This design was run with modified .lib files in place of the original ASAP7 PDK's. Gate delays, capacitances and power were changed (see the excerpt below), so these are not the results of the original ASAP7. The PDK's .lef, .gds and wire RC files are unchanged.

===== src/rtl/uart8_tx_arbiter.sv =====
`default_nettype none
// =============================================================================
// Module      : uart8_tx_arbiter
// Description : Round-robin arbiter sharing one 8-bit UART transmitter among
//               NUM_REQ byte producers. Optional frame watchdog is enabled by
//               defining UART_TX_ARB_WATCHDOG_EN.
// Revision    : 1.0 - initial release
// =============================================================================
module uart8_tx_arbiter #(
   parameter int NUM_REQ  = 4,
   parameter int WD_LIMIT = 15
) (
   input  logic                 clk,
   input  logic                 rst_n,
   input  logic                 en,
   input  logic [NUM_REQ-1:0]   req,
   input  logic [8*NUM_REQ-1:0] data,
   output logic [NUM_REQ-1:0]   grant,
   output logic [NUM_REQ-1:0]   ack,
   output logic                 err,
   output logic                 tx_start,
   output logic [7:0]           tx_data,
   input  logic                 tx_busy,
   input  logic                 tx_done
);

   localparam int c_ptr_w = (NUM_REQ > 2) ? $clog2(NUM_REQ) : 1;
   localparam logic [c_ptr_w:0] c_num = (c_ptr_w + 1)'(NUM_REQ);

   typedef enum logic [2:0] {
      ARB_IDLE = 3'd0,
      LAUNCH   = 3'd1,
      SEND     = 3'd2,
      RELEASE  = 3'd3,
      GAP      = 3'd4
   } state_t;

   generate
      if (NUM_REQ < 2 || NUM_REQ > 8 || WD_LIMIT < 4 || WD_LIMIT > 255) begin : g_param_check
         $error("uart8_tx_arbiter: NUM_REQ or WD_LIMIT outside legal range");
      end
   endgenerate

   state_t               r_state;
   logic [c_ptr_w-1:0]   r_ptr;
   logic [c_ptr_w-1:0]   r_winner;

   logic [c_ptr_w-1:0]   w_win_idx;
   logic                 w_win_found;
   logic [7:0]           w_win_byte;
   logic [NUM_REQ-1:0]   w_win_onehot;
   logic [c_ptr_w-1:0]   w_ptr_next;

   // (base + offs) mod NUM_REQ; both operands are below NUM_REQ so one subtract suffices
   function automatic logic [c_ptr_w-1:0] f_wrap_add(input logic [c_ptr_w-1:0] base,
                                                     input logic [c_ptr_w:0]   offs);
      logic [c_ptr_w:0] sum;
      sum = {1'b0, base} + offs;
      if (sum >= c_num) begin
         sum = sum - c_num;
      end
      return sum[c_ptr_w-1:0];
   endfunction

   always_comb begin
      logic [c_ptr_w-1:0] idx;
      w_win_idx   = r_ptr;
      w_win_found = 1'b0;
      idx         = r_ptr;
      for (int k = 0; k < NUM_REQ; k++) begin
         idx = f_wrap_add(r_ptr, k[c_ptr_w:0]);
         if (!w_win_found && req[idx]) begin
            w_win_idx   = idx;
            w_win_found = 1'b1;
         end
      end
   end

   assign w_win_byte   = data[{w_win_idx, 3'b000} +: 8];
   assign w_win_onehot = NUM_REQ'(1) << w_win_idx;
   assign w_ptr_next   = f_wrap_add(r_winner, (c_ptr_w + 1)'(1));

`ifdef UART_TX_ARB_WATCHDOG_EN
   logic [7:0] r_wd_cnt;
   logic       r_err;
   logic       w_wd_expire;

   // Abort on the cycle whose increment would bring the count to WD_LIMIT
   assign w_wd_expire = (r_wd_cnt == 8'(WD_LIMIT - 1));
   assign err         = r_err;
`else
   assign err = 1'b0;
`endif

   always_ff @(posedge clk or negedge rst_n) begin
      if (!rst_n) begin
         r_state  <= ARB_IDLE;
         r_ptr    <= '0;
         r_winner <= '0;
         grant    <= '0;
         ack      <= '0;
         tx_start <= 1'b0;
         tx_data  <= 8'h00;
`ifdef UART_TX_ARB_WATCHDOG_EN
         r_wd_cnt <= 8'h00;
         r_err    <= 1'b0;
`endif
      end else begin
         ack <= '0;
`ifdef UART_TX_ARB_WATCHDOG_EN
         r_err <= 1'b0;
`endif
         if (!en) begin
            // Abandon any frame in flight; the pointer is deliberately kept
            r_state  <= ARB_IDLE;
            tx_start <= 1'b0;
            grant    <= '0;
         end else begin
            case (r_state)
               ARB_IDLE: begin
                  if (w_win_found) begin
                     r_winner <= w_win_idx;
                     tx_data  <= w_win_byte;
                     grant    <= w_win_onehot;
                     tx_start <= 1'b1;
                     r_state  <= LAUNCH;
`ifdef UART_TX_ARB_WATCHDOG_EN
                     r_wd_cnt <= 8'h00;
`endif
                  end
               end
               LAUNCH: begin
                  if (tx_busy) begin
                     tx_start <= 1'b0;
                     r_state  <= SEND;
`ifdef UART_TX_ARB_WATCHDOG_EN
                     r_wd_cnt <= 8'h00;
                  end else if (w_wd_expire) begin
                     tx_start <= 1'b0;
                     r_err    <= 1'b1;
                     r_ptr    <= w_ptr_next;
                     r_state  <= RELEASE;
                  end else begin
                     r_wd_cnt <= r_wd_cnt + 8'h01;
`endif
                  end
               end
               SEND: begin
                  if (tx_done) begin
                     ack     <= grant;
                     r_ptr   <= w_ptr_next;
                     r_state <= RELEASE;
`ifdef UART_TX_ARB_WATCHDOG_EN
                  end else if (w_wd_expire) begin
                     r_err   <= 1'b1;
                     r_ptr   <= w_ptr_next;
                     r_state <= RELEASE;
                  end else begin
                     r_wd_cnt <= r_wd_cnt + 8'h01;
`endif
                  end
               end
               RELEASE: begin
                  if (!tx_busy && !tx_done) begin
                     r_state <= GAP;
                  end
               end
               GAP: begin
                  grant   <= '0;
                  r_state <= ARB_IDLE;
               end
               default: begin
                  r_state <= ARB_IDLE;
               end
            endcase
         end
      end
   end

endmodule
`default_nettype wire


===== config.mk =====
export PLATFORM = asap7
export DESIGN_NAME = uart8_tx_arbiter
export DESIGN_NICKNAME = d
export VERILOG_FILES = /design/src/rtl/uart8_tx_arbiter.sv
export SDC_FILE = /design/constraint.sdc
export NUM_CORES = 1
export LEC_CHECK = 0
export BC_NLDM_LIB_FILES = /design/modified/asap7sc7p5t_AO_RVT_FF_nldm_211120.lib /design/modified/asap7sc7p5t_INVBUF_RVT_FF_nldm_220122.lib /design/modified/asap7sc7p5t_OA_RVT_FF_nldm_211120.lib /design/modified/asap7sc7p5t_SIMPLE_RVT_FF_nldm_211120.lib /design/modified/asap7sc7p5t_SEQ_RVT_FF_nldm_220123.lib
export BUFFER_PORTS_ARGS = -buffer_cell BUFx3_ASAP7_75t_R
export CAP_MARGIN = 20
export CORE_UTILIZATION = 55
export CORNER = BC
export CTS_CLUSTER_DIAMETER = 30
export DETAILED_ROUTE_END_ITERATION = 8
export PLACE_DENSITY = 0.95
export SLEW_MARGIN = 30
export SYNTH_ARGS = -nofsm -noshare
export SYNTH_HDL_FRONTEND = slang
export SYNTH_SLANG_ARGS = --single-unit

===== constraint.sdc =====
# times in ps, capacitances in fF
create_clock -name clk -period 460 [get_ports clk]
set_input_delay 92 -clock clk [delete_from_list [all_inputs] [get_ports clk]]
set_output_delay 92 -clock clk [all_outputs]
set_load 2 [all_outputs]

===== asap7_excerpts/config.mk =====
# From asap7/config.mk (excerpt)
# A value set with ?= is a default, which the design's own settings replace.
export DONT_USE_CELLS          = *x1p*_ASAP7* *xp*_ASAP7*
export DONT_USE_CELLS          += SDF* ICG*
export MIN_ROUTING_LAYER       ?= M2
export MIN_CLK_ROUTING_LAYER   ?= M4
export MAX_ROUTING_LAYER       ?= M7

===== asap7_excerpts/tech.lef =====
# From asap7/lef/asap7_tech_1x_201209.lef (excerpt)
LAYER M2
  TYPE ROUTING ;
  DIRECTION HORIZONTAL ;
  WIDTH 0.018 ;
  PITCH 0.045 0.036 ;
END M2
LAYER M3
  TYPE ROUTING ;
  DIRECTION VERTICAL ;
  PITCH 0.036 ;
  WIDTH 0.018 ;
END M3
LAYER M4
  TYPE ROUTING ;
  DIRECTION HORIZONTAL ;
  PITCH 0.048 ;
  WIDTH 0.024 ;
END M4
LAYER M5
  TYPE ROUTING ;
  DIRECTION VERTICAL ;
  PITCH 0.048 ;
  WIDTH 0.024 ;
END M5
LAYER M6
  TYPE ROUTING ;
  DIRECTION HORIZONTAL ;
  PITCH 0.064 ;
  WIDTH 0.032 ;
END M6
LAYER M7
  TYPE ROUTING ;
  DIRECTION VERTICAL ;
  PITCH 0.064 ;
  WIDTH 0.032 ;
  TYPE ROUTING ;
  DIRECTION VERTICAL ;
END M7
# From asap7/lef/asap7sc7p5t_28_R_1x_220121a.lef (excerpt)
SITE asap7sc7p5t
  CLASS CORE ;
  SIZE 0.054 BY 0.270 ;
END asap7sc7p5t

===== asap7_excerpts/setRC.tcl =====
# From asap7/setRC.tcl (excerpt)
# Resistance in kohm and capacitance in fF, per um of wire. Final timing uses extracted values instead.
set_layer_rc -layer M2 -resistance 4.62311E-02 -capacitance 1.84542E-01
set_layer_rc -layer M3 -resistance 3.63251E-02 -capacitance 1.53955E-01
set_layer_rc -layer M4 -resistance 2.03083E-02 -capacitance 1.89434E-01
set_layer_rc -layer M5 -resistance 1.93005E-02 -capacitance 1.71593E-01
set_layer_rc -layer M6 -resistance 1.18619E-02 -capacitance 1.76146E-01
set_layer_rc -layer M7 -resistance 1.25311E-02 -capacitance 1.47030E-01
set_wire_rc -signal -resistance 3.23151E-02 -capacitance 1.73323E-01
set_wire_rc -clock -resistance 5.13971E-02 -capacitance 1.44549E-01

===== asap7_excerpts/modified/cells.lib =====
/* modified .lib (not the original values) */
/* Excerpt of the modified library that the flow read. Cells: for some kinds of gate, the type with
   the most instances after synthesis of run 1. It also covers part of the worst setup path after
   layout of run 1. Delay tables are given for some arcs of that path, cut to the rows and columns
   near its slews and loads. Of an arc's conditions, only those that set its delay on the path are
   kept. Further tables are examples, with their first few index points only. Units and nominal
   conditions, the same in each file, are given once. Other cells, attributes and tables are
   omitted. */
/* /design/modified/asap7sc7p5t_AO_RVT_FF_nldm_211120.lib (modified) */
library (asap7sc7p5t_AO_RVT_FF_nldm_211120) {
  delay_model : table_lookup;
  capacitive_load_unit (1,ff);
  leakage_power_unit : "1pW";
  time_unit : "1ps";
  voltage_unit : "1V";
  input_threshold_pct_fall : 50;
  input_threshold_pct_rise : 50;
  nom_voltage : 0.77;
  output_threshold_pct_fall : 50;
  output_threshold_pct_rise : 50;
  slew_lower_threshold_pct_fall : 10;
  slew_lower_threshold_pct_rise : 10;
  slew_upper_threshold_pct_fall : 90;
  slew_upper_threshold_pct_rise : 90;
  lu_table_template (delay_template_7x7_x1) {
    variable_1 : input_net_transition;
    variable_2 : total_output_net_capacitance;
  }
  power_lut_template (power_template_7x7_x1) {
    variable_1 : input_transition_time;
    variable_2 : total_output_net_capacitance;
  }
  cell (AO221x1_ASAP7_75t_R) {
    area : 0.1458;
    pin (Y) {
      direction : output;
      function : "(A1 * A2) + (B1 * B2) + (C)";
      timing () {
        related_pin : "C";
        timing_sense : positive_unate;
        timing_type : combinational;
        when : "(A1 * !A2 * !B1 * !B2)";
        cell_rise (delay_template_7x7_x1) {
          index_1 ("10, 20, 40");
          index_2 ("5.76, 11.52, 23.04");
          values ( \
            "40.1131, 60.9742, 102.673", \
            "43.9643, 64.8663, 106.554", \
            "49.6854, 70.5798, 112.267" \
          );
        }
      }
    }
    pin (A1) {
      direction : input;
      capacitance : 0.445738;
      rise_capacitance : 0.439348;
      fall_capacitance : 0.445738;
    }
    pin (A2) {
      direction : input;
      capacitance : 0.41668;
      rise_capacitance : 0.414263;
      fall_capacitance : 0.41668;
    }
    pin (B1) {
      direction : input;
      capacitance : 0.48487;
      rise_capacitance : 0.484858;
      fall_capacitance : 0.48487;
    }
    pin (B2) {
      direction : input;
      capacitance : 0.456948;
      rise_capacitance : 0.456948;
      fall_capacitance : 0.452634;
    }
    pin (C) {
      direction : input;
      capacitance : 0.45425;
      rise_capacitance : 0.447685;
      fall_capacitance : 0.45425;
    }
  }
  cell (AO32x1_ASAP7_75t_R) {
    area : 0.11664;
    pin (Y) {
      direction : output;
      function : "(A1 * A2 * A3) + (B1 * B2)";
      timing () {
        related_pin : "A1";
        timing_sense : positive_unate;
        timing_type : combinational;
        when : "(A2 * A3 * !B1 * !B2)";
        cell_rise (delay_template_7x7_x1) {
          index_1 ("20, 40, 80, 160");
          index_2 ("0.72, 1.44, 2.88, 5.76");
          values ( \
            "28.3491, 31.8344, 37.8446, 48.7902", \
            "33.5835, 37.1128, 43.2317, 54.3334", \
            "40.3687, 43.9022, 50.0089, 61.004", \
            "48.8414, 52.6311, 58.7655, 69.7623" \
          );
        }
      }
    }
    pin (A1) {
      direction : input;
      capacitance : 0.472543;
      rise_capacitance : 0.468378;
      fall_capacitance : 0.472543;
    }
    pin (A2) {
      direction : input;
      capacitance : 0.399276;
      rise_capacitance : 0.399276;
      fall_capacitance : 0.39643;
    }
    pin (A3) {
      direction : input;
      capacitance : 0.439831;
      rise_capacitance : 0.439831;
      fall_capacitance : 0.436757;
    }
    pin (B1) {
      direction : input;
      capacitance : 0.413023;
      rise_capacitance : 0.412385;
      fall_capacitance : 0.413023;
    }
    pin (B2) {
      direction : input;
      capacitance : 0.376626;
      rise_capacitance : 0.376626;
      fall_capacitance : 0.372262;
    }
  }
  cell (AOI221x1_ASAP7_75t_R) {
    area : 0.20412;
    leakage_power () {
      value : 113.836;
    }
    pin (Y) {
      direction : output;
      function : "(!A1 * !B1 * !C) + (!A1 * !B2 * !C) + (!A2 * !B1 * !C) + (!A2 * !B2 * !C)";
      timing () {
        related_pin : "C";
        timing_sense : negative_unate;
        timing_type : combinational;
        when : "(A1 * !A2 * B1 * !B2)";
        cell_rise (delay_template_7x7_x1) {
          index_1 ("20, 40, 80");
          index_2 ("0.72, 1.44");
          values ( \
            "17.88, 22.272", \
            "22.4388, 28.1585", \
            "28.3586, 35.5872" \
          );
        }
      }
      internal_power () {
        related_pin : "C";
        when : "(!A1 * !A2 * !B1 * !B2)";
        rise_power (power_template_7x7_x1) {
          index_1 ("5, 10, 20");
          index_2 ("0.72, 1.44, 2.88");
          values ( \
            "0.285561, 0.289041, 0.292051", \
            "0.278584, 0.282182, 0.283862", \
            "0.277723, 0.280377, 0.283458" \
          );
        }
      }
    }
    pin (A1) {
      direction : input;
      capacitance : 0.829314;
      rise_capacitance : 0.814812;
      fall_capacitance : 0.829314;
    }
    pin (A2) {
      direction : input;
      capacitance : 0.790253;
      rise_capacitance : 0.78177;
      fall_capacitance : 0.790253;
    }
    pin (B1) {
      direction : input;
      capacitance : 0.831349;
      rise_capacitance : 0.818099;
      fall_capacitance : 0.831349;
    }
    pin (B2) {
      direction : input;
      capacitance : 0.796618;
      rise_capacitance : 0.788756;
      fall_capacitance : 0.796618;
    }
    pin (C) {
      direction : input;
      capacitance : 0.81034;
      rise_capacitance : 0.81034;
      fall_capacitance : 0.809341;
    }
  }
}
/* /design/modified/asap7sc7p5t_INVBUF_RVT_FF_nldm_220122.lib (modified) */
library (asap7sc7p5t_INVBUF_RVT_FF_nldm_211120) {
  lu_table_template (delay_template_7x7_x1) {
    variable_1 : input_net_transition;
    variable_2 : total_output_net_capacitance;
  }
  power_lut_template (power_template_7x7_x1) {
    variable_1 : input_transition_time;
    variable_2 : total_output_net_capacitance;
  }
  cell (BUFx2_ASAP7_75t_R) {
    area : 0.0729;
    leakage_power () {
      value : 91.3275;
    }
    pin (Y) {
      direction : output;
      function : "A";
    }
    pin (A) {
      direction : input;
      capacitance : 0.732843;
      rise_capacitance : 0.732843;
      fall_capacitance : 0.732417;
    }
  }
  cell (BUFx3_ASAP7_75t_R) {
    area : 0.08748;
    pin (Y) {
      direction : output;
      function : "A";
      timing () {
        related_pin : "A";
        timing_sense : positive_unate;
        timing_type : combinational;
        cell_rise (delay_template_7x7_x1) {
          index_1 ("80, 160");
          index_2 ("5.76, 11.52, 23.04");
          values ( \
            "27.1368, 32.191, 41.8761", \
            "32.953, 37.9955, 47.6151" \
          );
        }
      }
    }
    pin (A) {
      direction : input;
      capacitance : 0.880762;
      rise_capacitance : 0.880575;
      fall_capacitance : 0.880762;
    }
  }
  cell (INVx1_ASAP7_75t_R) {
    area : 0.04374;
    leakage_power () {
      value : 37.8348;
    }
    pin (Y) {
      direction : output;
      function : "!A";
      timing () {
        related_pin : "A";
        timing_sense : negative_unate;
        timing_type : combinational;
        cell_rise (delay_template_7x7_x1) {
          index_1 ("40, 80");
          index_2 ("5.76, 11.52");
          values ( \
            "38.5668, 57.8097", \
            "51.9162, 75.2138" \
          );
        }
      }
      internal_power () {
        related_pin : "A";
        rise_power (power_template_7x7_x1) {
          index_1 ("5, 10, 20");
          index_2 ("0.72, 1.44");
          values ( \
            "0.185776, 0.191332", \
            "0.17887, 0.182214", \
            "0.181282, 0.182589" \
          );
        }
      }
    }
    pin (A) {
      direction : input;
      capacitance : 0.663205;
      rise_capacitance : 0.663168;
      fall_capacitance : 0.663205;
    }
  }
}
/* /design/modified/asap7sc7p5t_OA_RVT_FF_nldm_211120.lib (modified) */
library (asap7sc7p5t_OA_RVT_FF_nldm_211120) {
  lu_table_template (delay_template_7x7_x1) {
    variable_1 : input_net_transition;
    variable_2 : total_output_net_capacitance;
  }
  cell (OA21x2_ASAP7_75t_R) {
    area : 0.10206;
    leakage_power () {
      value : 134.968;
    }
    pin (Y) {
      direction : output;
      function : "(A1 * B) + (A2 * B)";
      timing () {
        related_pin : "A1";
        timing_sense : positive_unate;
        timing_type : combinational;
        cell_rise (delay_template_7x7_x1) {
          index_1 ("5, 10, 20");
          index_2 ("1.44, 2.88, 5.76");
          values ( \
            "26.3528, 30.6166, 37.9202", \
            "28.8152, 33.08, 40.3779", \
            "33.5363, 37.7572, 45.0402" \
          );
        }
      }
    }
    pin (A1) {
      direction : input;
      capacitance : 0.550338;
      rise_capacitance : 0.543007;
      fall_capacitance : 0.550338;
    }
    pin (A2) {
      direction : input;
      capacitance : 0.577156;
      rise_capacitance : 0.577156;
      fall_capacitance : 0.577095;
    }
    pin (B) {
      direction : input;
      capacitance : 0.566326;
      rise_capacitance : 0.566326;
      fall_capacitance : 0.560034;
    }
  }
}
/* /design/modified/asap7sc7p5t_SIMPLE_RVT_FF_nldm_211120.lib (modified) */
library (asap7sc7p5t_SIMPLE_RVT_FF_nldm_250407) {
  lu_table_template (delay_template_7x7) {
    variable_1 : input_net_transition;
    variable_2 : total_output_net_capacitance;
  }
  cell (AND2x2_ASAP7_75t_R) {
    area : 0.08748;
    cell_leakage_power : 157.19;
    leakage_power () {
      value : 157.19;
    }
    pin (Y) {
      direction : output;
      function : "(A * B)";
      timing () {
        related_pin : "A";
        timing_sense : positive_unate;
        timing_type : combinational;
        cell_rise (delay_template_7x7) {
          index_1 ("5, 10");
          index_2 ("1.44, 2.88, 5.76");
          values ( \
            "21.6965, 25.4116, 31.8201", \
            "23.1447, 26.8562, 33.2563" \
          );
        }
      }
    }
    pin (A) {
      direction : input;
      capacitance : 0.571182;
      rise_capacitance : 0.571182;
      fall_capacitance : 0.559778;
    }
    pin (B) {
      direction : input;
      capacitance : 0.582781;
      rise_capacitance : 0.5819;
      fall_capacitance : 0.582781;
    }
  }
  cell (NAND2x1_ASAP7_75t_R) {
    area : 0.08748;
    cell_leakage_power : 103.692;
    leakage_power () {
      value : 103.692;
    }
    pin (Y) {
      direction : output;
      function : "(!A) + (!B)";
      timing () {
        related_pin : "A";
        timing_sense : negative_unate;
        timing_type : combinational;
        cell_rise (delay_template_7x7) {
          index_1 ("5, 10");
          index_2 ("0.72, 1.44");
          values ( \
            "8.91818, 11.2208", \
            "10.8031, 13.1194" \
          );
        }
      }
    }
    pin (A) {
      direction : input;
      capacitance : 1.01424;
      rise_capacitance : 1.01424;
      fall_capacitance : 0.982591;
    }
    pin (B) {
      direction : input;
      capacitance : 1.01572;
      rise_capacitance : 1.0142;
      fall_capacitance : 1.01572;
    }
  }
  cell (NOR2x1_ASAP7_75t_R) {
    area : 0.08748;
    cell_leakage_power : 72.0205;
    leakage_power () {
      value : 72.0205;
    }
    pin (Y) {
      direction : output;
      function : "(!A * !B)";
      timing () {
        related_pin : "A";
        timing_sense : negative_unate;
        timing_type : combinational;
        cell_rise (delay_template_7x7) {
          index_1 ("5, 10");
          index_2 ("0.72, 1.44, 2.88");
          values ( \
            "8.64918, 11.0573, 15.7671", \
            "10.2028, 12.6877, 17.4211" \
          );
        }
      }
    }
    pin (A) {
      direction : input;
      capacitance : 1.06765;
      rise_capacitance : 1.0317;
      fall_capacitance : 1.06765;
    }
    pin (B) {
      direction : input;
      capacitance : 1.08211;
      rise_capacitance : 1.08211;
      fall_capacitance : 1.08019;
    }
  }
  cell (OR2x2_ASAP7_75t_R) {
    area : 0.08748;
    cell_leakage_power : 131.363;
    leakage_power () {
      value : 131.363;
    }
    pin (Y) {
      direction : output;
      function : "(A) + (B)";
      timing () {
        related_pin : "A";
        timing_sense : positive_unate;
        timing_type : combinational;
        cell_rise (delay_template_7x7) {
          index_1 ("5, 10");
          index_2 ("1.44, 2.88, 5.76");
          values ( \
            "16.7119, 19.4676, 24.3256", \
            "18.5379, 21.2865, 26.1535" \
          );
        }
      }
    }
    pin (A) {
      direction : input;
      capacitance : 0.665978;
      rise_capacitance : 0.651353;
      fall_capacitance : 0.665978;
    }
    pin (B) {
      direction : input;
      capacitance : 0.663569;
      rise_capacitance : 0.663569;
      fall_capacitance : 0.662906;
    }
  }
  cell (TIEHIx1_ASAP7_75t_R) {
    area : 0.04374;
    cell_leakage_power : 1.27132;
    leakage_power () {
      value : 1.27132;
    }
    pin (H) {
      direction : output;
      function : "1";
    }
  }
  cell (XOR2x2_ASAP7_75t_R) {
    area : 0.16038;
    cell_leakage_power : 193.996;
    leakage_power () {
      value : 193.996;
    }
    pin (Y) {
      direction : output;
      function : "(A * !B) + (!A * B)";
      timing () {
        related_pin : "A";
        timing_sense : non_unate;
        timing_type : combinational;
        cell_rise (delay_template_7x7) {
          index_1 ("5, 10");
          index_2 ("1.44, 2.88, 5.76");
          values ( \
            "21.8279, 24.2709, 28.4294", \
            "23.2145, 25.6613, 29.8191" \
          );
        }
      }
    }
    pin (A) {
      direction : input;
      capacitance : 1.25474;
      rise_capacitance : 1.15759;
      fall_capacitance : 1.25474;
    }
    pin (B) {
      direction : input;
      capacitance : 1.36299;
      rise_capacitance : 1.36299;
      fall_capacitance : 1.35475;
    }
  }
}
/* /design/modified/asap7sc7p5t_SEQ_RVT_FF_nldm_220123.lib (modified) */
library (asap7sc7p5t_SEQ_RVT_FF_nldm_220123) {
  lu_table_template (delay_template_7x7) {
    variable_1 : input_net_transition;
    variable_2 : total_output_net_capacitance;
  }
  power_lut_template (passive_power_template_7x1) {
    variable_1 : input_transition_time;
  }
  cell (DFFASRHQNx1_ASAP7_75t_R) {
    area : 0.37908;
    leakage_power () {
      value : 265.033;
    }
    pin (QN) {
      direction : output;
      function : "IQN";
      timing () {
        related_pin : "CLK";
        timing_sense : non_unate;
        timing_type : rising_edge;
        cell_fall (delay_template_7x7) {
          index_1 ("20, 40");
          index_2 ("1.44, 2.88, 5.76");
          values ( \
            "63.1312, 72.0497, 85.6293", \
            "68.9782, 77.8837, 91.4743" \
          );
        }
      }
    }
    pin (CLK) {
      direction : input;
      capacitance : 0.467931;
      rise_capacitance : 0.467931;
      fall_capacitance : 0.467751;
      internal_power () {
        when : "(!D * !RESETN * !SETN * !QN)";
        rise_power (passive_power_template_7x1) {
          index_1 ("5, 10");
          values ( \
            "0.464955, 0.458227" \
          );
        }
      }
    }
    pin (D) {
      direction : input;
      capacitance : 0.579789;
      rise_capacitance : 0.579789;
      fall_capacitance : 0.577075;
    }
    pin (RESETN) {
      direction : input;
      capacitance : 0.746705;
      rise_capacitance : 0.746705;
      fall_capacitance : 0.744282;
    }
    pin (SETN) {
      direction : input;
      capacitance : 1.08295;
      rise_capacitance : 1.08076;
      fall_capacitance : 1.08295;
    }
    ff (IQN,IQNN) {
      clear : "!SETN";
      clocked_on : "CLK";
      next_state : "!D";
      preset : "!RESETN";
    }
  }
}

The following results are with the modified .lib, not the original.
# After elaboration in Yosys (flattened, before gate mapping)
# Index checks and enable logic that the tools add are counted.
# classes
addsub	9
n_lt_le_gt_ge	9
n_eq_ne	10
shifts	2
n_mux	37
reduce_logical	15
# op_table
op	n
$shiftx 32x6->8	1
$mux 4	5
$mux 2	9
$mux 3	5
$ge 3x3->1 const B	4
$lt 2x3->1 const B	4
$ne 3x3->1 const B	4
$pmux 3 s4	1
$mux 1	11
$sub 2x1->2 const B	5
$reduce_and 3->1	3
$bmux 1 s2	4
$pmux 4 s2	1
$add 2x1->3 const B	2
$add 2x2->3 const B	2
$eq 3x2->1 const B	2
$ne 3x1->1 const B	2
$logic_not 1->1	5
$logic_and 1x1->1	4
$reduce_and 4->1	1
$shl 1x2->4 const A	1
$eq 3x1->1 const B	1
$eq 3x3->1 const B	1
$ge 2x3->1 const B	1
3 further kinds	3
# totals
ff_bits	24
inputBits	41
output_inout_bits	18
elab_cells	89

# Logic depth before layout (Yosys ltp)
# Gate-level depths: netlist of run 1.
# logic_depth
ltp_word	18
ltp_mapped	7
depth_no_buf	5

# Worst setup path after synthesis of run 1
# OpenSTA, ideal clock, no wires.
# synth_timing
path_kind	input -> register
start	in req[3]
end	reg tx_data[0]
arrival_time_ps	269.6
required_time_ps	435.6
slack_ps	166.0
stages	5
path_buffers	0
path_cell_list	AO21x1 -> AO222x2 -> OAI21x1 -> AOI221x1 -> AOI221x1
# synth_between
elab_chain_cells	13
# synth_lines
item	line	rtl
start: declaration	16	input logic [NUM_REQ-1:0] req,
$bmux 1 s2	72	if (!w_win_found && req[idx]) begin
$mux 1 (not written as such)	72	
$mux 1	72	
$logic_not 1->1	72	
$logic_and 1x1->1	72	
$mux 1	72	
$logic_not 1->1	72	
$logic_and 1x1->1	72	
$mux 1	72	
$logic_not 1->1	72	
$logic_and 1x1->1	72	
$mux 2 or $mux 1 (tied branches)	72	
$shiftx 32x6->8 or $reduce_and 3->1 (tied branches)	-	
end signal: assignment	123	tx_data <= w_win_byte;
end: declaration	22	output logic [7:0] tx_data,
# Parallel ways exist; a longest one is shown, timed or not. The select of a mux whose other input is x is not followed.
# A chain may end at the register's enable or synchronous reset.

# Worst setup path in the final report of run 1
# layout_timing
start	reg r_ptr[1]
end	reg tx_data[5]
# layout_between
elab_chain_cells	15
# layout_lines
item	line	rtl
start: declaration	45	logic [c_ptr_w-1:0] r_ptr;
start signal: assignment	151	r_ptr <= w_ptr_next;
branches (longest 15 deep; another with $add 2x1->3)	-	
# Parallel ways; which one is timed is not known. The select of a mux whose other input is x is not followed.

# Use of the excerpt's cells after synthesis of run 1
# synth_cells_by_type
lib_cell	n	area_um2
INVx1	34	1.487
DFFASRHQNx1	24	9.098
AOI221x1	14	2.858
OA21x2	14	1.429
OR2x2	9	0.787
NOR2x1	8	0.700
BUFx2	8	0.583
NAND2x1	6	0.525
AO221x1	3	0.437
XOR2x2	2	0.321
AO32x1	2	0.233
AND2x2	2	0.175
BUFx3	1	0.087
TIEHIx1	1	0.044
types not in the excerpt (17)	37	4.155
all cells	165	22.920

# Worst setup path after layout of run 1, arc by arc
# With extracted wires. A load is pins plus wire; the timer also models wire resistance, so a delay can differ from the table's value at that load.
# layout_path_start
path_kind	register -> register
launch_clk_at_ps	34.7
# layout_arcs
lib_cell	pins	edges	wire_delay_in_ps	input_transition_ps	fanout	load_cap_fF	arc_delay_ps
DFFASRHQNx1	CLK->QN	rise->fall	0.0	28.1	5	4.45	81.4
INVx1	A->Y	fall->rise	0.8	51.4	13	8.85	52.9
AO32x1	A1->Y	rise->rise	0.3	79.7	2	1.93	45.8
AO221x1	C->Y	rise->rise	0.2	24.2	10	8.90	55.8
BUFx3	A->Y	rise->rise	0.2	81.7	17	15.48	34.3
AOI221x1	A2->Y	rise->fall	1.6	35.5	1	0.97	25.8
AOI221x1	C->Y	fall->rise	0.1	46.7	1	1.03	26.0
# layout_path_end
arrival_time_ps	360.1
required_time_ps	476.4
slack_ps	116.3

The following results are with the modified .lib, not the original.
==> results of run 1 <==
## placed cells by master (no fill, tap or decap), types with 3 or more instances in the layout
cell type and instances:
BUFx3 58, INVx1 34, DFFASRHQNx1 24, TIEHIx1 24, OA21x2 14, AOI221x1 14, OR2x2 9, NOR2x1 8
AOI21x1 8, AO21x1 7, NAND2x1 6, OA211x2 3, AO221x1 3, OAI22x1 3, BUFx2 3
## cells by family after synthesis
kind of cell,count (synthesis)
compound gates,60
xor+xnor,2
buf+inv,43
flops,24
other cells,2
simple gates,34
## through the flow
step | total power (µW) | instance area (µm²) | worst slack (ps) | hold slack, ps
2_1_floorplan | 284 | 23.9 | 166 | 54.7
3_3_place_gp | 338 | 29.7 | 118 | 56.7
3_5_place_dp | 341 | 29.7 | 113 | 57.3
4_1_cts | 376 | 30.0 | 118 | 44.1
5_1_grt | 387 | 30.0 | 100 | 41.6
6_report | 376 | 30.0 | 116 | 41.9
## flip-flops by register name (all words and copies together), names as in the netlist
name      count
ack           4
grant         4
r_ptr         2
r_state       3
r_winner      2
tx_data       8
tx_start      1
## critical path, cell delays in order, from the launching register on
cell	delay, ps
DFFASRHQNx1	81
INVx1	53
AO32x1	46
AO221x1	56
BUFx3	34
AOI221x1	26
AOI221x1	26
## final timing paths
check	from	to	slack, ps	depth (start not counted)
setup / recovery	r_ptr[1]	tx_data[5]	116	6
hold / removal	rst_n	tx_data[5]	42	1
setup reg to reg	r_ptr[1]	tx_data[5]	116	6
hold reg to reg	grant[0]	ack[0]	57	1
max in group asynchronous	rst_n	ack[0]	399	1
min in group clk	grant[0]	ack[0]	57	1
## cell type report
| cell class | instances | area, µm² |
|---|---|---|
| multi-input combinational | 96 | 11.6 |
| sequential | 24 | 9.10 |
| tie | 25 | 1.09 |
| inverter | 34 | 1.49 |
| clock inverter | 1 | 0.0729 |
| clock buffer | 3 | 0.219 |
| tap | 46 | 1.34 |
| timing repair buffer | 58 | 5.07 |
| fill | 204 | 9.94 |
## power groups by stage
stage / registers [µW] / logic [µW] / clock network, µW
finish: 159 / 179 / 38.3
global route: 161 / 186 / 40.0
CTS: 160 / 179 / 38.3
detailed placement: 162 / 178 / 0
global placement: 162 / 176 / 0
floorplan: 159 / 125 / 0
## metal layers
layer	vias to the layer above	wire length, µm	part of all wire [%]	global-route usage [%]
M2	956	150	30	18.9
M1	702	-	-	-
M5	0	42	8.5	5.36
M7	-	0	0	0
M6	0	0	0	0
M3	145	245	49	18.7
M4	43	56	11	2.28
==> flow_metrics.py, run 1 <==
metrics = {
    "power_and_ir_drop": {
        "clockPowerShare_pct": 10.2,
        "cellLeakagePower_uw": 0.0176,
        "power_frac_seq_pct": 42.3,
        "p_int_uw": 246,
        "peakVddDrop_v": 0.00364,
        "powerDensity_mw_per_mm2": 12600,
        "swShare_pct": 34.6,
        "power_frac_comb_pct": 47.5,
        "p_sw_uw": 130,
    },
    "die": {
        "fp-row-count": 23,
        "coreArea_um2": 39.9,
        "dieWidth_um": 8.46,
        "die_h_um": 8.46,
        "start_util_pct": 57.4,
        "die_area_um2": 71.5,
        "ios": 59,
    },
    "synth": {
        "ys_top_cells_by_area": "DFFASRHQNx1 (40%), AOI221x1 (12%), INVx1 (6.5%), OA21x2 (6.2%), AOI21x1 (4.1%)",
        "synthAdderAreaFrac_pct": 0,
        "async_flop_share_pct": 100,
        "synth-compound-area-share_pct": 35.4,
        "synth-xor-area-share_pct": 1.40,
        "yosys_register_bits": 24,
        "synth_simple_gate_area_share_pct": 13.7,
        "yosys-top-cells-count": "INVx1 (34), DFFASRHQNx1 (24), AOI221x1 (14), OA21x2 (14), OR2x2 (9)",
        "yosys.area.top_type": "DFFASRHQNx1",
        "yosysMostFrequentCell": "INVx1",
        "netlist_area_um2": 22.9,
        "synth_top_area_share_pct": 39.7,
        "yosys_warnings": 1,
        "synth_comb_area_leader": "compound AO/OA/AOI/OAI gates",
        "synth.avg_cell_area_um2": 0.139,
        "synthFlopType": "DFFASRHQNx1",
        "yosysUniqueCellTypes": 31,
        "synth_cells": 165,
        "ys_seq_area_share_pct": 39.7,
    },
    "global_route": {
        "grt_overflow": 0,
        "grtUsageTotal_pct": 9.19,
        "grt_pass1_wl_um": 819,
        "grt_pass1_vias": 1847,
        "grt_max_degree": 25,
    },
    "critical_path": {
        "crit_path_start_kind": "flop",
        "critPathMaxFanout": 17,
        "setup.worst_path.end_class": "flop",
        "worstPathRequired_ps": 476,
        "worstPathArrival_ps": 360,
        "path_class": "reg -> reg",
    },
    "placement": {
        "post-place-cells": 283,
        "dp_hpwl_um": 404,
        "place_congestion": 0.516,
        "io_buffers": 57,
    },
    "clock_network": {
        "cts_root_buffer": "BUFx2",
        "clkTransAtPathRegs_ps": 29,
        "htreeDepth": 1,
        "clockBufferDepth": 2,
        "clkSinkCount": 24,
        "cts_setup_buffers": 0,
        "clk_latency_ps": 35,
        "cts_tree": "built",
        "cts_buffers": 3,
        "cts_resized": 0,
        "hold_buffers": 0,
    },
    "timing": {
        "finalSetupTns_ps": 0,
        "period_share_pct": 74.7,
        "hold_viol_final": 0,
        "setup_viol": 0,
        "fmax_mhz": 2910,
        "finClkSkew_ps": 2.92,
        "timing.final.crit_period_ps": 344,
        "slew_viol_final": 0,
        "rsz0062_at_grt": "false",
        "worst_slew_pin_slew_ps": 128,
        "relSlewSlack_pct": 59.9,
    },
    "cells_and_area": {
        "fin_cells": 287,
        "antennaDiodeCount": 0,
        "fin_nets": 283,
        "drive_gt1_share_pct": 39.4,
        "fin_util_pct": 75.1,
        "area_growth_pct": 30.7,
    },
    "route": {
        "first_iter_violations": 39,
        "drt-vias-per-instance": 6.43,
        "drc": 0,
        "wire_per_inst_um": 1.72,
        "drtPass1Iterations": 3,
        "routed_wl_um": 495,
        "vias": 1846,
        "ant_nets": 0,
    },
    "job": {
        "drv_cap": 0,
    },
    "status": {
        "outcome": "finished, final reports clean",
    },
    "hold_path": {
        "worstHoldPathType": "in -> async",
    },
}
Note: power is estimated with default switching activity, not from simulation.
==> inputs of run 2 (changes only) <==
--- a/config.mk
+++ b/config.mk
@@ -8,11 +8,11 @@
 export BC_NLDM_LIB_FILES = /design/modified/asap7sc7p5t_AO_RVT_FF_nldm_211120.lib /design/modified/asap7sc7p5t_INVBUF_RVT_FF_nldm_220122.lib /design/modified/asap7sc7p5t_OA_RVT_FF_nldm_211120.lib /design/modified/asap7sc7p5t_SIMPLE_RVT_FF_nldm_211120.lib /design/modified/asap7sc7p5t_SEQ_RVT_FF_nldm_220123.lib
 export BUFFER_PORTS_ARGS = -buffer_cell BUFx3_ASAP7_75t_R
 export CAP_MARGIN = 20
-export CORE_UTILIZATION = 55
+export CORE_UTILIZATION = 47
 export CORNER = BC
 export CTS_CLUSTER_DIAMETER = 30
 export DETAILED_ROUTE_END_ITERATION = 8
-export PLACE_DENSITY = 0.95
+export PLACE_DENSITY = 0.88
 export SLEW_MARGIN = 30
 export SYNTH_ARGS = -nofsm -noshare
 export SYNTH_HDL_FRONTEND = slang
==> constraint.sdc (replaced) <==
# times in ps, capacitances in fF
create_clock -name clk -period 280 [get_ports clk]
set_input_delay 56 -clock clk [delete_from_list [all_inputs] [get_ports clk]]
set_output_delay 56 -clock clk [all_outputs]
set_load 2 [all_outputs]
The following results are with the modified .lib, not the original.
==> flow_metrics.py, run 2 (synthesized netlist as in run 1, its figures left out) <==
metrics = {
    "status": {
        "outcome": "finished, final reports clean",
    },
    "cells_and_area": {
        "antennaDiodeCount": 0,
        "largest_register_ffs": 8,
        "drive_gt1_share_pct": 42.5,
        "multi_input_area_um2": 11.6,
        "fillers": 227,
        "largestRegisters": "tx_data (8), ack (4), grant (4)",
        "seq_area_um2": 9.10,
        "area_growth_pct": 36.2,
        "fin_util_pct": 66.9,
        "fin_nets": 296,
        "largest_register": "tx_data",
        "postLayoutCellArea_um2": 31.2,
        "mostFrequentLayoutCells": "BUFx3 (71), INVx1 (34), DFFASRHQNx1 (24), TIEHIx1 (24)",
        "final_common_cell": "BUFx3",
    },
    "die": {
        "die_area_um2": 80.7,
        "die_h_um": 8.98,
        "ios": 59,
        "fp-row-count": 25,
        "dieWidth_um": 8.98,
        "coreArea_um2": 46.7,
        "start_util_pct": 49.1,
    },
    "critical_path": {
        "path_class": "reg -> reg",
        "crit_path_start_kind": "flop",
        "worstPathRequired_ps": 297,
        "worstPathArrival_ps": 289,
        "setup.worst_path.end_class": "flop",
        "critPathMaxFanout": 6,
    },
    "route": {
        "vias": 1871,
        "wire_per_inst_um": 1.61,
        "drt-vias-per-instance": 6.15,
        "drtPass1Iterations": 4,
        "routed_wl_um": 488,
        "first_iter_violations": 55,
        "drc": 0,
        "ant_nets": 0,
    },
    "timing": {
        "layout_setup_ws_ps": 8.32,
        "hold_viol_final": 0,
        "fmax_mhz": 3680,
        "worst_slew_pin_slew_ps": 77.3,
        "slew_viol_final": 0,
        "period_share_pct": 97.0,
        "finClkSkew_ps": 2.32,
        "relSlewSlack_pct": 75.8,
        "rsz0062_at_grt": "false",
        "setup_viol": 0,
        "timing.final.crit_period_ps": 272,
    },
    "clock_network": {
        "htreeDepth": 1,
        "clockBufferDepth": 2,
        "cts_resized": 0,
        "clkTransAtPathRegs_ps": 28,
        "cts_tree": "built",
        "hold_buffers": 0,
        "clk_latency_ps": 34,
        "cts_root_buffer": "BUFx2",
        "cts_buffers": 3,
        "cts_setup_buffers": 0,
        "clkSinkCount": 24,
    },
    "global_route": {
        "grt_max_degree": 25,
        "grtUsageTotal_pct": 7.83,
        "grt_pass1_vias": 1821,
        "grt_pass1_wl_um": 788,
        "grt_overflow": 0,
    },
    "placement": {
        "place_congestion": 0.500,
        "dp_hpwl_um": 389,
        "dpl_cell_area_um2": 30.7,
        "place_ws_ps": 6.17,
        "io_buffers": 57,
    },
    "job": {
        "drv_cap": 0,
    },
    "hold_path": {
        "worstHoldPathType": "in -> async",
    },
    "power_and_ir_drop": {
        "peakVddDrop_v": 0.00475,
        "powerDensity_mw_per_mm2": 20700,
        "cellLeakagePower_uw": 0.0189,
    },
}
run 2: cell count changes in the layout (fill, tap and decap cells not counted):
cell	delta
BUFx3	+13
run 2: worst paths after layout:
| check | start | to | slack, ps | cells after the start |
|---|---|---|---|---|
| setup / recovery | r_ptr[1] | tx_data[1] | 8 | 6 |
| hold / removal | rst_n | tx_data[2] | 6 | 1 |
| setup reg to reg | r_ptr[1] | tx_data[1] | 8 | 6 |
| hold reg to reg | grant[0] | ack[0] | 57 | 1 |
| max in group asynchronous | rst_n | r_state[2] | 255 | 1 |
| min in group clk | en | r_state[0] | 32 | 2 |
run 2: worst max-delay path: stages (launching register included):
cell         delay [ps]
DFFASRHQNx1          76
INVx1                23
AO222x2              54
OAI21x1              45
BUFx3                27
AOI21x1              11
AOI221x1             16
run 2: per-layer routing:
layer | global-route usage (%) | vias up | wire, µm
M3 | 15.0 | 138 | 228
M4 | 1.52 | 44 | 48
M6 | 0 | 0 | 0
M5 | 5.88 | 0 | 48
M1 | - | 728 | -
M7 | 0 | - | 0
M2 | 16.1 | 961 | 163
run 2: cell type report:
cell class / instances / area share, %
repair buffers: 71 / 19.9
multi-input cells: 96 / 37.1
tie cells: 25 / 3.50
flip-flops and latches: 24 / 29.1
clock inverters: 1 / 0.234
well taps: 50 / 4.67
clock buffers: 3 / 0.701
inverters: 34 / 4.76
run 2: report_power, final:
part           leakage, µW  switching [µW]  total (µW)  internal (µW)
sequential         0.00377            28.9         254            225
combinational       0.0149             149         331            182
clock             0.000194            39.8        61.9           22.1
run 2: per-stage QoR:
step / total power, µW / setup TNS, ps / hold WS [ps] / std cells
after floorplan: 467 / -43.5 / 32.2 / 188
after global placement: 578 / 0 / 50.0 / 298
after detailed placement: 581 / 0 / 50.7 / 298
after CTS: 640 / 0 / 8.60 / 302
after global routing: 668 / 0 / 6.14 / 304
final: 647 / 0 / 5.80 / 304
==> inputs of run 3 (changes only) <==
--- a/config.mk
+++ b/config.mk
@@ -8,11 +8,11 @@
 export BC_NLDM_LIB_FILES = /design/modified/asap7sc7p5t_AO_RVT_FF_nldm_211120.lib /design/modified/asap7sc7p5t_INVBUF_RVT_FF_nldm_220122.lib /design/modified/asap7sc7p5t_OA_RVT_FF_nldm_211120.lib /design/modified/asap7sc7p5t_SIMPLE_RVT_FF_nldm_211120.lib /design/modified/asap7sc7p5t_SEQ_RVT_FF_nldm_220123.lib
 export BUFFER_PORTS_ARGS = -buffer_cell BUFx3_ASAP7_75t_R
 export CAP_MARGIN = 20
-export CORE_UTILIZATION = 47
+export CORE_UTILIZATION = 35
 export CORNER = BC
 export CTS_CLUSTER_DIAMETER = 30
 export DETAILED_ROUTE_END_ITERATION = 8
-export PLACE_DENSITY = 0.88
+export PLACE_DENSITY = 0.72
 export SLEW_MARGIN = 30
 export SYNTH_ARGS = -nofsm -noshare
 export SYNTH_HDL_FRONTEND = slang
The following results are with the modified .lib, not the original.
==> flow_metrics.py, run 3 (synthesized netlist as in run 1, its figures left out) <==
metrics = {
    "status": {
        "outcome": "finished, final reports clean",
    },
    "timing": {
        "fmax_mhz": 3750,
        "timing.final.crit_period_ps": 267,
        "setup_viol": 0,
        "relSlewSlack_pct": 76.8,
        "period_share_pct": 95.2,
        "hold_ws_ps": 7.53,
        "layout_setup_ws_ps": 13.3,
        "hold_viol_final": 0,
        "slew_viol_final": 0,
        "worst_slew_pin_slew_ps": 74.1,
        "rsz0062_at_grt": "false",
        "finClkSkew_ps": 3.23,
    },
    "clock_network": {
        "cts_buffers": 3,
        "cts_tree": "built",
        "clkTransAtPathRegs_ps": 29,
        "cts_root_buffer": "BUFx2",
        "clkSinkCount": 24,
        "cts_resized": 0,
        "cts_setup_buffers": 0,
        "clockBufferDepth": 2,
        "hold_buffers": 0,
        "clk_latency_ps": 35,
        "htreeDepth": 1,
    },
    "placement": {
        "place_congestion": 0.517,
        "place_ws_ps": 11.8,
        "dp_hpwl_um": 414,
        "io_buffers": 57,
    },
    "critical_path": {
        "setup.worst_path.end_class": "flop",
        "cp_slowest_stage_delay_ps": 68,
        "r2r_end": "tx_data[3]",
        "path_class": "reg -> reg",
        "cp_common_cell": "BUFx3",
        "critPathMaxFanout": 6,
        "ff2ff_path_depth": 7,
        "reg2reg_slack_ps": 13,
        "cp_cell_sequence": "BUFx3 -> NOR2x1 -> AO222x2 -> OAI21x1 -> BUFx3 -> AOI21x1 -> AOI221x1",
        "crit_path_start_kind": "flop",
        "worstPathRequired_ps": 297,
        "startpoint": "r_ptr[1]",
        "slowest_stage": "DFFASRHQNx1",
        "worstPathArrival_ps": 284,
        "regToRegStartpoint": "r_ptr[1]",
    },
    "hold_path": {
        "worstHoldPathType": "in -> async",
    },
    "cells_and_area": {
        "multi_input_area_um2": 11.6,
        "drive_gt1_share_pct": 42.5,
        "area_growth_pct": 37.2,
        "largest_register": "tx_data",
        "final_common_cell": "BUFx3",
        "fillers": 361,
        "fin_nets": 296,
        "largest_register_ffs": 8,
        "largestRegisters": "tx_data (8), ack (4), grant (4)",
        "mostFrequentLayoutCells": "BUFx3 (71), INVx1 (34), DFFASRHQNx1 (24), TIEHIx1 (24)",
        "antennaDiodeCount": 0,
        "seq_area_um2": 9.10,
    },
    "power_and_ir_drop": {
        "peakVddDrop_v": 0.00478,
        "cellLeakagePower_uw": 0.0189,
        "powerDensity_mw_per_mm2": 20600,
    },
    "global_route": {
        "grt_pass1_wl_um": 799,
        "grt_pass1_vias": 1800,
        "grtUsageTotal_pct": 6.24,
        "grt_overflow": 0,
        "grt_max_degree": 25,
    },
    "route": {
        "drt-vias-per-instance": 6.00,
        "routed_wl_um": 506,
        "drtPass1Iterations": 3,
        "drc": 0,
        "ant_nets": 0,
        "first_iter_violations": 19,
        "wire_per_inst_um": 1.62,
        "vias": 1873,
    },
    "die": {
        "coreArea_um2": 63.0,
        "dieWidth_um": 10.1,
        "start_util_pct": 36.4,
        "die_h_um": 10.1,
        "die_area_um2": 102,
        "fp-row-count": 29,
        "ios": 59,
    },
    "job": {
        "drv_cap": 0,
    },
}
==> run 3: cell counts in the layout (fill, tap and decap cells not counted) <==
No cell type changed its count.
==> run 3: how the worst max path moves through the flow <==
| stage | slack (ps) | to | cells past startpoint |
|---|---|---|---|
| 4_1_cts | 14 | tx_data[3] | 7 |
| 5_1_grt | 3 | tx_data[3] | 7 |
| 6_report | 13 | tx_data[3] | 7 |
| 3_5_place_dp | 12 | tx_data[3] | 7 |
| 2_1_floorplan | -10 | tx_data[0] | 5 |
| 3_3_place_gp | 18 | tx_data[1] | 7 |
==> run 3: routing by layer <==
layer  vias to the layer above  wire (µm)  track usage [%]
M1                         728          -                -
M2                         978        173             13.4
M3                         127        239             12.4
M4                          40         56             1.66
M5                           0         36             3.17
M6                           0          0                0
M7                           -          0                0
==> run 3: cell type report <==
class,count,share of cell area (%)
multi-input combinational,96,36.8
tie,25,3.48
inverter,34,4.73
clock buffer,3,0.695
sequential,24,28.9
timing repair buffer,71,19.7
clock inverter,1,0.232
tap,58,5.38
==> run 3: worst max-delay path, delay by kind of cell (launching register included) <==
kind / cells / cell delay [ps]
AND/OR/NAND/NOR: 1 / 11
AO/OA/AOI/OAI: 4 / 122
flip-flops: 1 / 68
buffers and inverters: 2 / 46
==> run 3: where the power goes <==
part	leakage, µW	switching, µW	total [µW]	internal (µW)
sequential	0.00377	28.3	254	225
clock	0.000194	41.4	63.6	22.2
combinational	0.0150	148	329	181
==> run 3: per-stage QoR <==
stage | total power, µW | utilization, % | std cells | setup TNS, ps | cell area (µm²)
finish | 646 | 49.9 | 312 | 0 | 31.4
CTS | 649 | 49.9 | 312 | 0 | 31.4
global route | 667 | 49.9 | 312 | 0 | 31.4
floorplan | 467 | - | 188 | -43.5 | 23.9
global placement | 587 | 49.5 | 308 | 0 | 31.2
detailed placement | 589 | 49.5 | 308 | 0 | 31.2
